--- src/rtl/wb_port_arbiter_pkg.sv ---
// Shared types for the GPR write-port arbiter: request/entry structs and register-index helpers.
package wb_port_arbiter_pkg;
    localparam int REG_W    = 5;
    localparam int XLEN     = 64;
    localparam int NUM_REGS = 32;

    typedef struct packed {
        logic             rd_en;
        logic [REG_W-1:0] rd;
        logic [XLEN-1:0]  rd_value;
    } wb_req_t;

    typedef struct packed {
        logic [REG_W-1:0] rd;
        logic [XLEN-1:0]  value;
    } lu_entry_t;

    function automatic logic [NUM_REGS-1:0] rd_onehot(input logic [REG_W-1:0] rd);
        return NUM_REGS'(1) << rd;
    endfunction
endpackage

--- src/rtl/wb_lu_fifo.sv ---
// Circular buffer for long-latency results; exports per-entry destination and valid bits
// so the parent can build the pending-destination mask.
module wb_lu_fifo
    import wb_port_arbiter_pkg::*;
#(
    parameter int DEPTH = 2
) (
    input  logic                        clock,
    input  logic                        reset_n,
    input  logic                        push,
    input  lu_entry_t                   push_entry,
    input  logic                        pop,
    output lu_entry_t                   head,
    output logic                        full,
    output logic                        empty,
    output logic [DEPTH-1:0]            entry_vld,
    output logic [DEPTH-1:0][REG_W-1:0] entry_rd
);
    localparam int PTR_W = $clog2(DEPTH);
    localparam int CNT_W = $clog2(DEPTH) + 1;

    lu_entry_t [DEPTH-1:0] mem;
    logic [PTR_W-1:0]      wr_ptr, rd_ptr;
    logic [CNT_W-1:0]      count;

    assign full  = (count == CNT_W'(DEPTH));
    assign empty = (count == '0);
    assign head  = mem[rd_ptr];

    // Caller only pushes when not full and pops when not empty; pointers wrap naturally.
    always_ff @(posedge clock or negedge reset_n) begin
        if (!reset_n) begin
            wr_ptr    <= '0;
            rd_ptr    <= '0;
            count     <= '0;
            entry_vld <= '0;
        end else begin
            if (push) wr_ptr <= wr_ptr + 1'b1;
            if (pop)  rd_ptr <= rd_ptr + 1'b1;
            if (push && !pop)      count <= count + 1'b1;
            else if (pop && !push) count <= count - 1'b1;
            if (pop)  entry_vld[rd_ptr] <= 1'b0;
            if (push) entry_vld[wr_ptr] <= 1'b1;
        end
    end

    always_ff @(posedge clock) begin
        if (push) mem[wr_ptr] <= push_entry;
    end

    always_comb begin
        entry_rd = '0;
        for (int i = 0; i < DEPTH; i++) entry_rd[i] = mem[i].rd;
    end
endmodule

--- src/rtl/wb_port_arbiter.sv ---
// Shares the GPR write port between pipeline writeback (always wins) and buffered
// long-latency results, which drain into idle slots; requests a bubble on starvation.
module wb_port_arbiter
    import wb_port_arbiter_pkg::*;
#(
    parameter int DEPTH        = 2,
    parameter int STARVE_LIMIT = 4
) (
    input  logic                clock,
    input  logic                reset_n,
    input  logic                pipe_rd_en,
    input  logic [REG_W-1:0]    pipe_rd,
    input  logic [XLEN-1:0]     pipe_rd_value,
    input  logic                lu_valid,
    output logic                lu_ready,
    input  logic [REG_W-1:0]    lu_rd,
    input  logic [XLEN-1:0]     lu_rd_value,
    output logic                commit_rd_en,
    output logic [REG_W-1:0]    commit_rd,
    output logic [XLEN-1:0]     commit_rd_value,
    output logic                commit_src,
    output logic [NUM_REGS-1:0] pending_mask,
    output logic                stall_req
);
    localparam int SC_W = $clog2(STARVE_LIMIT + 1);

    lu_entry_t                   head;
    logic                        full, empty;
    logic [DEPTH-1:0]            entry_vld;
    logic [DEPTH-1:0][REG_W-1:0] entry_rd;
    logic                        eff_pipe, push, pop, grant_src;
    wb_req_t                     grant, commit_q;
    logic [SC_W-1:0]             starve_cnt;

    assign eff_pipe = pipe_rd_en && (pipe_rd != '0);
    assign pop      = !eff_pipe && !empty;
    assign lu_ready = !full;
    // Writes to x0 are acknowledged but never buffered.
    assign push     = lu_valid && lu_ready && (lu_rd != '0);

    wb_lu_fifo #(.DEPTH(DEPTH)) u_fifo (
        .clock      (clock),
        .reset_n    (reset_n),
        .push       (push),
        .push_entry ('{rd: lu_rd, value: lu_rd_value}),
        .pop        (pop),
        .head       (head),
        .full       (full),
        .empty      (empty),
        .entry_vld  (entry_vld),
        .entry_rd   (entry_rd)
    );

    always_comb begin
        grant     = '0;
        grant_src = 1'b0;
        if (eff_pipe) begin
            grant.rd_en    = 1'b1;
            grant.rd       = pipe_rd;
            grant.rd_value = pipe_rd_value;
        end else if (pop) begin
            grant.rd_en    = 1'b1;
            grant.rd       = head.rd;
            grant.rd_value = head.value;
            grant_src      = 1'b1;
        end
    end

    always_ff @(posedge clock or negedge reset_n) begin
        if (!reset_n) begin
            commit_q   <= '0;
            commit_src <= 1'b0;
            starve_cnt <= '0;
        end else begin
            commit_q   <= grant;
            commit_src <= grant_src;
            if (empty || pop)                          starve_cnt <= '0;
            else if (starve_cnt != SC_W'(STARVE_LIMIT)) starve_cnt <= starve_cnt + 1'b1;
        end
    end

    assign commit_rd_en    = commit_q.rd_en;
    assign commit_rd       = commit_q.rd;
    assign commit_rd_value = commit_q.rd_value;
    assign stall_req       = (starve_cnt == SC_W'(STARVE_LIMIT));

    always_comb begin
        pending_mask = '0;
        for (int i = 0; i < DEPTH; i++)
            if (entry_vld[i]) pending_mask = pending_mask | rd_onehot(entry_rd[i]);
    end
endmodule

--- config.mk ---
export PLATFORM = asap7
export DESIGN_NAME = wb_port_arbiter
export DESIGN_NICKNAME = d
export VERILOG_FILES = /design/src/rtl/wb_port_arbiter_pkg.sv /design/src/rtl/wb_lu_fifo.sv /design/src/rtl/wb_port_arbiter.sv
export SDC_FILE = /design/constraint.sdc
export NUM_CORES = 1
export LEC_CHECK = 0
export BUFFER_PORTS_ARGS = -buffer_cell BUFx2_ASAP7_75t_R
export CORE_ASPECT_RATIO = 1.2
export CORE_UTILIZATION = 51
export CORNER = BC
export CTS_CLUSTER_SIZE = 20
export DETAILED_ROUTE_END_ITERATION = 10
export PLACE_DENSITY_LB_ADDON = 0.3
export SYNTH_ARGS = -nofsm -noshare
export SYNTH_HDL_FRONTEND = slang
export SYNTH_HIERARCHICAL = 1
export SYNTH_MINIMUM_KEEP_SIZE = 0
export SYNTH_SLANG_ARGS = --single-unit
--- constraint.sdc ---
# times in ps, capacitances in fF
create_clock -name clock -period 195 [get_ports clock]
set_input_delay 39 -clock clock [delete_from_list [all_inputs] [get_ports clock]]
set_output_delay 39 -clock clock [all_outputs]
set_load 2 [all_outputs]
==> results.cfg, run 1 <==
[floorplanning]
core_area_um2 = 299
num_io_pins = 247
die_w_um = 17.9
initial_core_util = 0.517
core.rowCount = 70
die_y_um = 21.1
die_area_um2 = 377

[yosys]
postSynthCellCount = 1191
syn_area_per_cell_um2 = 0.130
synth_area_um2 = 154
synth_top_flop_cell = DFFHQNx1
synth_cell_type_count = 30
ys_seq_elements = 218
synth_seq_area_share = 0.457
synth_warnings = 33
async_flop_share = 0.367

[min_path]
worst_hold_path_type = input pin to flop
min_from = lu_rd_value[53]

[power_and_ir_drop]
power_mw = 10.3
power.density_mw_per_mm2 = 47900
vdd_drop_max_v = 0.0174
p_leak_nw = 132

[worst_setup_path]
crit_chain = INVx2 -> NOR2x1 -> AND3x1 -> AO32x1 -> BUFx2
critPathMaxFanout = 6
critical_path.startpoint = u_fifo/entry_rd[1]
cp_slowest_cell = DFFHQNx1
required_ps = 156
path_class = flop to primary output
start_kind = flop
crit_arrival_ps = 209
r2r-start = u_fifo/count[1]
cp_top_family = flip-flops
path_buf_inv = 2
end_kind = primary output
max_stage_delay_ps = 41

[timing]
setup_viol_count_final = 126
fin_skew_ps = 4.94
hold_violations = 0
fmax_ghz = 4.03
fin_crit_sh = 1.27
worst_slack_ps = -53.2
timing.slew.headroom = 0.719
worst_pin_slew_ps = 90.0
min_period_ps = 248
hold_ws_ps = 3.06
drv_slew = 0
rsz0062_at_grt = yes

[place]
io_buffers = 246
place_congestion = 0.563
dpl.hpwl_mm = 2.46

[grt]
track_usage = 0.120
first_global_vias = 12500
grt_pass1_wl_mm = 5.96
overflow = 0
grt_start_max_net_pins = 68

[final_layout]
final_common_cell = BUFx2
drive_gt1_frac = 0.547
antenna_cells = 0
nets = 1964
mostFrequentLayoutCells = BUFx2, INVx1, AND3x1
syn2layout_area_growth_pct = 39.7

[detailed_routing]
drt_wl_total_mm = 3.94
drc = 0
vias_per_cell = 6.61
ant_nets = 0
vias = 13100
drt_pre_antenna_iters = 4
avgRoutedWirePerCell_um = 1.99
drtIter0Drc = 238

[cts]
cts_inserted_buffers = 25
cts_tree = built
cts.sinks = 218
clk_latency_ps = 71
clk_pin_slew_worst_paths_ps = 13
clk_path_buf_depth = 3
clock_tree.root_cell = BUFx4
htree_levels = 1

[run]
cap_violations = 0

[outcome]
violations = negative setup slack
status = finished with violations
==> worst min-delay path: stages <==
cell	delay [ps]
BUFx2	10
BUFx2	13
AND3x1	11
AO21x1	12
==> final timing paths <==
| check | endpoint | slack (ps) | cells past startpoint |
|---|---|---|---|
| max reg2reg | u_fifo/mem[11] | -14 | 10 |
| max | pending_mask[12] | -53 | 5 |
| max in group asynchronous | commit_rd_value[5] | 152 | 4 |
| min reg2reg | u_fifo/mem[119] | 44 | 2 |
| min in group asynchronous | commit_rd_value[44] | 7 | 4 |
| min | u_fifo/mem[122] | 3 | 4 |
==> registers in the layout, summed over array words and instances, names as in the netlist <==
| signal | count |
|---|---|
| commit_rd_value | 64 |
| u_fifo/wr_ptr | 1 |
| u_fifo/count | 2 |
| commit_rd_en | 1 |
| commit_src | 1 |
| u_fifo/rd_ptr | 1 |
| u_fifo/mem | 128 |
| starve_cnt | 3 |
| commit_rd | 5 |
| u_fifo/entry_vld | 2 |
| u_fifo/entry_rd | 10 |
==> cell type report <==
class / instances / area [um2]
Timing Repair Buffer: 621 / 53.3
Clock inverter: 4 / 0.233
Multi-Input combinational cell: 711 / 71.0
Inverter: 165 / 7.48
Tie cell: 80 / 3.50
Sequential cell: 218 / 70.6
Clock buffer: 41 / 5.57
Fill cell: 1421 / 83.3
Tap cell: 140 / 4.08
==> cells by family (layout without fill, tap and decap cells) <==
family	Yosys count	in the layout	share of synthesized area
buffers and inverters	262	831	0.112
XOR/XNOR	5	5	0.00519
AND/OR/NAND/NOR	386	388	0.222
flip-flops	218	218	0.457
AO/OA/AOI/OAI	318	318	0.204
other	2	80	0.000566
==> where the power goes <==
| part | internal, mW | switching [mW] | total [mW] | leakage, nW |
|---|---|---|---|---|
| clock network | 0.696 | 0.599 | 1.29 | 4.66 |
| registers | 3.02 | 0.496 | 3.51 | 30.8 |
| logic | 3.10 | 2.44 | 5.53 | 96.1 |
| total | 6.81 | 3.53 | 10.3 | 132 |
==> routing by layer <==
metal / GRT usage / vias up / wire length (um)
M1: - / 5072 / -
M2: 0.246 / 6849 / 1290
M3: 0.273 / 953 / 2080
M4: 0.0254 / 203 / 383
M5: 0.0352 / 4 / 186
M6: 0 / 0 / 0
M7: 0 / - / 0
==> through the flow <==
stage               TNS [ps]  cells  utilization  setup WS (ps)  cell area (um2)
CTS                    -1597   1933        0.697          -52.2              209
detailed placement      -414   1622        0.606          -8.28              181
finish                 -2376   1980        0.722          -53.2              216
global route           -2947   1980        0.722          -59.7              216
floorplan               -506   1269            -          -20.2              162
global placement        -282   1622        0.606          -7.73              181
==> synth_stat cells, types with 3 or more instances <==
library cell | n | area share
BUFx3 | 10 | 0.0057
AND2x2 | 82 | 0.046
AND4x1 | 6 | 0.0040
OAI21x1 | 3 | 0.0023
AND3x1 | 146 | 0.083
BUFx2 | 66 | 0.031
OR3x1 | 3 | 0.0017
NOR2x1 | 69 | 0.039
AO21x2 | 101 | 0.067
BUFx6f | 8 | 0.0076
OA21x2 | 72 | 0.048
DFFASRHQNx1 | 80 | 0.20
BUFx12f | 11 | 0.019
DFFHQNx1 | 138 | 0.26
AO32x1 | 37 | 0.028
INVx1 | 164 | 0.046
NAND2x1 | 72 | 0.041
XNOR2x2 | 3 | 0.0031
AO21x1 | 104 | 0.059
==> what timing repair did <==
action	CTS	global route
gates cloned	3	14
setup endpoints to repair	90	148
pin swaps	22	64
hold buffers	251	18
setup buffers	12	16
resized for setup	52	68
endpoints found under the hold margin	240	18
(Power assumes the default switching activity.)
==> run 2, diff against run 1 <==
CTS_CLUSTER_DIAMETER = 8   (was not set)
SKIP_LAST_GASP = 1   (was not set)
TNS_END_PERCENT = 50   (was not set)
==> results.cfg, run 2 (same netlist as run 1, synthesis figures left out) <==
[outcome]
status = finished with violations
violations = negative setup slack

[timing]
fmax_ghz = 4.05
fin_skew_ps = 4.86
rsz0062_at_grt = yes
setup_viol_count_final = 57
hold_violations = 0
worst_pin_slew_ps = 107
timing.slew.headroom = 0.666
drv_slew = 0
hold_ws_ps = 3.24
min_period_ps = 247
worst_slack_ps = -52.1
fin_crit_sh = 1.27

[cts]
clock_tree.root_cell = BUFx4
cts_tree = built
htree_levels = 1
cts_inserted_buffers = 15
clk_pin_slew_worst_paths_ps = 18
clk_latency_ps = 68
cts.sinks = 218
clk_path_buf_depth = 3

[detailed_routing]
ant_nets = 0
drtIter0Drc = 251
vias = 12200
vias_per_cell = 6.51
drt_pre_antenna_iters = 4
drc = 0
avgRoutedWirePerCell_um = 1.91
drt_wl_total_mm = 3.58

[min_path]
worst_hold_path.num_cells = 4
worst_hold_path_type = input pin to flop

[grt]
overflow = 0
grt_start_max_net_pins = 67
grt_busiest_layer = M3
first_global_vias = 11600
use_m4 = 0.0280
track_usage = 0.111
m3_usage = 0.244
grt_use_m2 = 0.239
grt_pass1_wl_mm = 5.54

[floorplanning]
initial_core_util = 0.517
die_area_um2 = 377
core_area_um2 = 299
core.rowCount = 70
die_y_um = 21.1
num_io_pins = 247
die_w_um = 17.9

[final_layout]
final_common_cell = BUFx2
drive_gt1_frac = 0.512
regMostFlops = u_fifo/mem
mostFrequentLayoutCells = BUFx2, INVx1, AND3x1
final_util = 0.679
largest_reg_flops = 128
antenna_cells = 0
syn2layout_area_growth_pct = 31.4
nets = 1870

[worst_setup_path]
crit_arrival_ps = 208
endpoint = pending_mask[24]
path_class = flop to primary output
required_ps = 156
r2r_setup_slack_ps = -3
rr_worst_depth = 8
start_kind = flop
r2r_end = u_fifo/mem[7]
critPathMaxFanout = 7
end_kind = primary output
critical_path.startpoint = u_fifo/entry_rd[2]
r2r-start = u_fifo/count[1]

[power_and_ir_drop]
vdd_drop_max_v = 0.0162
p_leak_nw = 120
power.density_mw_per_mm2 = 47200

[run]
cap_violations = 0

[place]
io_buffers = 246
dpl.hpwl_mm = 2.44
place_congestion = 0.592
preCtsSetupSlack_ps = -6.05
run 2: cell types whose count changed in the layout (fill, tap and decap cells not counted), moves of 4 or more:
| cell | delta |
|---|---|
| NOR2x2 | -17 |
| BUFx3 | +4 |
| BUFx8 | -11 |
| BUFx4f | -8 |
| BUFx2 | -62 |
| BUFx6f | -11 |
| BUFx12f | -16 |
| NOR2x1 | +17 |
run 2: through the flow:
stage / area, um2 / TNS, ps / power [mW] / instances
after floorplan: 160 / -430 / 7.60 / 1269
after global placement: 179 / -157 / 8.26 / 1613
after detailed placement: 179 / -214 / 8.30 / 1613
after CTS: 199 / -1648 / 9.39 / 1855
after global routing: 203 / -1957 / 9.88 / 1876
final: 203 / -1586 / 9.59 / 1876
run 2: what timing repair did:
| action | in CTS | in global routing |
|---|---|---|
| gates cloned | 0 | 3 |
| hold endpoints to repair | 214 | 4 |
| pin swaps | 21 | 18 |
| setup endpoints to repair | 41 | 108 |
| resized for setup | 28 | 32 |
| setup buffers | 10 | 14 |
| hold buffers | 207 | 4 |
run 2: final cells by class:
type,instances,area (um2)
Inverter,165,7.48
Sequential cell,218,70.6
Clock buffer,22,2.95
Tap cell,140,4.08
Multi-Input combinational cell,710,69.8
Tie cell,80,3.50
Fill cell,1481,96.0
Clock inverter,3,0.569
Timing Repair Buffer,538,44.1
run 2: power by group:
group          switching, mW  internal (mW)
Sequential             0.456           3.00
Combinational           2.32           2.87
Clock                  0.559          0.381
Total                   3.33           6.25
run 2: routing by layer:
metal,wire length [um],up-vias
M1,-,4873
M2,1230,6394
M3,1830,803
M4,367,152
M5,144,0
M6,0,0
M7,0,-
run 2: worst min path at each step:
stage / from / end
floorplan: reset_n / commit_rd[0]
global placement: u_fifo/mem[100] / u_fifo/mem[100]
detailed placement: u_fifo/mem[113] / u_fifo/mem[113]
CTS: pipe_rd_value[7] / commit_rd_value[7]
global route: pipe_rd_value[12] / commit_rd_value[12]
finish: pipe_rd_value[20] / commit_rd_value[20]
run 2: critical path, stage by stage, from the launching register on:
cell and delay, ps:
DFFHQNx1 44, INVx2 15, INVx1 12, AND4x1 28, AO32x1 22, BUFx2 17
==> run 3, diff against run 2 <==
ABC_AREA = 1   (was not set)
==> results.cfg, run 3 <==
[worst_setup_path]
max_stage_delay_ps = 48
cp_top_family = simple AND/OR/NAND/NOR gates
crit_chain = INVx2 -> NAND2x2 -> OR4x1 -> OAI21x1 -> BUFx2
cp_slowest_cell = DFFASRHQNx1
path_buf_inv = 2
crit_arrival_ps = 210
start_kind = flop
critPathMaxFanout = 12
end_kind = primary output
required_ps = 156
path_class = flop to primary output

[power_and_ir_drop]
p_leak_nw = 120
power.share.clock = 0.099
power.density_mw_per_mm2 = 42800
p_seq_frac = 0.359
vdd_drop_max_v = 0.0147
power_frac_comb = 0.542
power_mw = 9.28
netSwitchingPower_mw = 3.74
p_int_mw = 5.54
p_sw_frac = 0.403

[timing]
setup_viol_count_final = 164
hold_violations = 0
worst_slack_ps = -53.8
worst_pin_slew_ps = 69.4
timing.slew.headroom = 0.783
fin_crit_sh = 1.28
hold_ws_ps = 2.07
drv_slew = 0
rsz0062_at_grt = yes
fin_skew_ps = 4.18
min_period_ps = 249
fin_tns_setup_ps = -2720
fmax_ghz = 4.02

[cts]
clock_tree.root_cell = BUFx4
clk_path_buf_depth = 3
cts_inserted_buffers = 15
cts_tree = built
htree_levels = 1
clk_pin_slew_worst_paths_ps = 18
clk_latency_ps = 67
cts.sinks = 218

[grt]
overflow = 0
track_usage = 0.110
first_global_vias = 12400
grt_start_max_net_pins = 25
grt_pass1_wl_mm = 5.67

[yosys]
synth_area_um2 = 160
synth_comb_area_leader = simple AND/OR/NAND/NOR gates
synth.most_common_cell = INVx1
yosys-top-cells-area = DFFHQNx1, DFFASRHQNx1, OAI21x1, NAND2x1, INVx1
async_flop_share = 0.367
ys_seq_elements = 218
synth_top_flop_cell = DFFHQNx1
synth_warnings = 33
yosys-top-cells-count = INVx1, OAI21x1, NAND2x1
syn_area_per_cell_um2 = 0.123
synth_cell_type_count = 25
synth_seq_area_share = 0.442
synth_fa_ha_area_frac = 0
synthXorXnorAreaFrac = 0.00603
netlist.top_cell.by_area = DFFHQNx1
postSynthCellCount = 1302
synth_top_area_share = 0.252
synthSimpleGateAreaFrac = 0.206
synth-compound-area-share = 0.205

[place]
dpl.hpwl_mm = 2.39
dp.cells = 1747
preCtsSetupSlack_ps = -15.9
place_congestion = 0.546
io_buffers = 246
place_area_um2 = 184

[final_layout]
largest_reg_flops = 128
antenna_cells = 0
drive_gt1_frac = 0.375
instances_no_fill = 2095
regMostFlops = u_fifo/mem
stdcell_area_um2 = 217
final_common_cell = BUFx2
final_util = 0.704
mostFrequentLayoutCells = BUFx2, INVx1, OAI21x1
nets = 2087
syn2layout_area_growth_pct = 36.0
num-fill-cells = 1522

[floorplanning]
die_y_um = 21.4
core_area_um2 = 308
core.rowCount = 71
die_w_um = 18.1
num_io_pins = 247
die_area_um2 = 388
initial_core_util = 0.517

[outcome]
status = finished with violations
violations = negative setup slack

[min_path]
worst_hold_path_type = input pin to async pin

[detailed_routing]
vias = 12600
avgRoutedWirePerCell_um = 1.74
drt_wl_total_mm = 3.64
drtIter0Drc = 193
wl_m2_mm = 1.23
routed-wl-m3_mm = 1.88
ant_nets = 0
drt_pre_antenna_iters = 3
drc = 0
vias_per_cell = 6.04
routed-wl-m4_um = 392

[run]
cap_violations = 0
## run 3: metal layers
layer  global-route usage  vias up  part of all wire
M7                      0        -                 0
M6                      0        0                 0
M5                 0.0264        0             0.037
M4                 0.0291      146              0.11
M3                  0.240      794              0.52
M2                  0.235     6579              0.34
M1                      -     5130                 -
## run 3: worst register-to-register path, delay by kind of cell, from the launching register on
| kind | cells | stage delay [ps] |
|---|---|---|
| buffers and inverters | 6 | 83 |
| AND/OR/NAND/NOR | 4 | 64 |
| flip-flops | 1 | 44 |
| AO/OA/AOI/OAI | 2 | 28 |
## run 3: cells by family after synthesis
group                     after synthesis
other                                   2
DFF                                   218
buffers and inverters                 393
and+or+nand+nor                       367
xor gates and xnor gates                6
AOI/OAI and AO/OA                     316
## run 3: repair_timing
action                                  CTS  global route
endpoints found under the setup margin  169           175
resized for setup                        38            83
pin swaps                                 5            13
gates cloned                              7             9
endpoints found under the hold margin   224             0
setup buffers                            10            18
hold buffers                            279             0
## run 3: path summary, 6_finish.rpt
kind | end | start | slack [ps] | cells after the start
worst min register to register | u_fifo/mem[96] | u_fifo/mem[96] | 46 | 3
worst min-delay path | commit_rd_value[2] | reset_n | 2 | 3
worst max-delay path | pending_mask[18] | u_fifo/entry_vld[1] | -54 | 5
max in group asynchronous | commit_rd_value[58] | reset_n | 166 | 3
min in group clock | commit_rd_value[50] | pipe_rd_value[50] | 7 | 5
worst max register to register | u_fifo/mem[126] | u_fifo/count[0] | -26 | 12
## run 3: layout make-up
cell class	count	area [um2]	area share
Tie cell	80	3.50	0.0161
Timing Repair Buffer	630	52.0	0.240
Inverter	308	13.7	0.0633
Clock buffer	21	2.89	0.0133
Sequential cell	218	70.6	0.325
Tap cell	142	4.14	0.0191
Clock inverter	4	0.350	0.00161
Multi-Input combinational cell	692	69.9	0.322
## run 3: power by group through the flow
stage / combinational [mW] / sequential [mW] / clock (mW)
floorplan: 3.71 / 3.34 / 0
global placement: 4.27 / 3.36 / 0
detailed placement: 4.31 / 3.37 / 0
CTS: 4.64 / 3.31 / 0.932
global route: 5.25 / 3.37 / 0.972
finish: 5.03 / 3.33 / 0.922
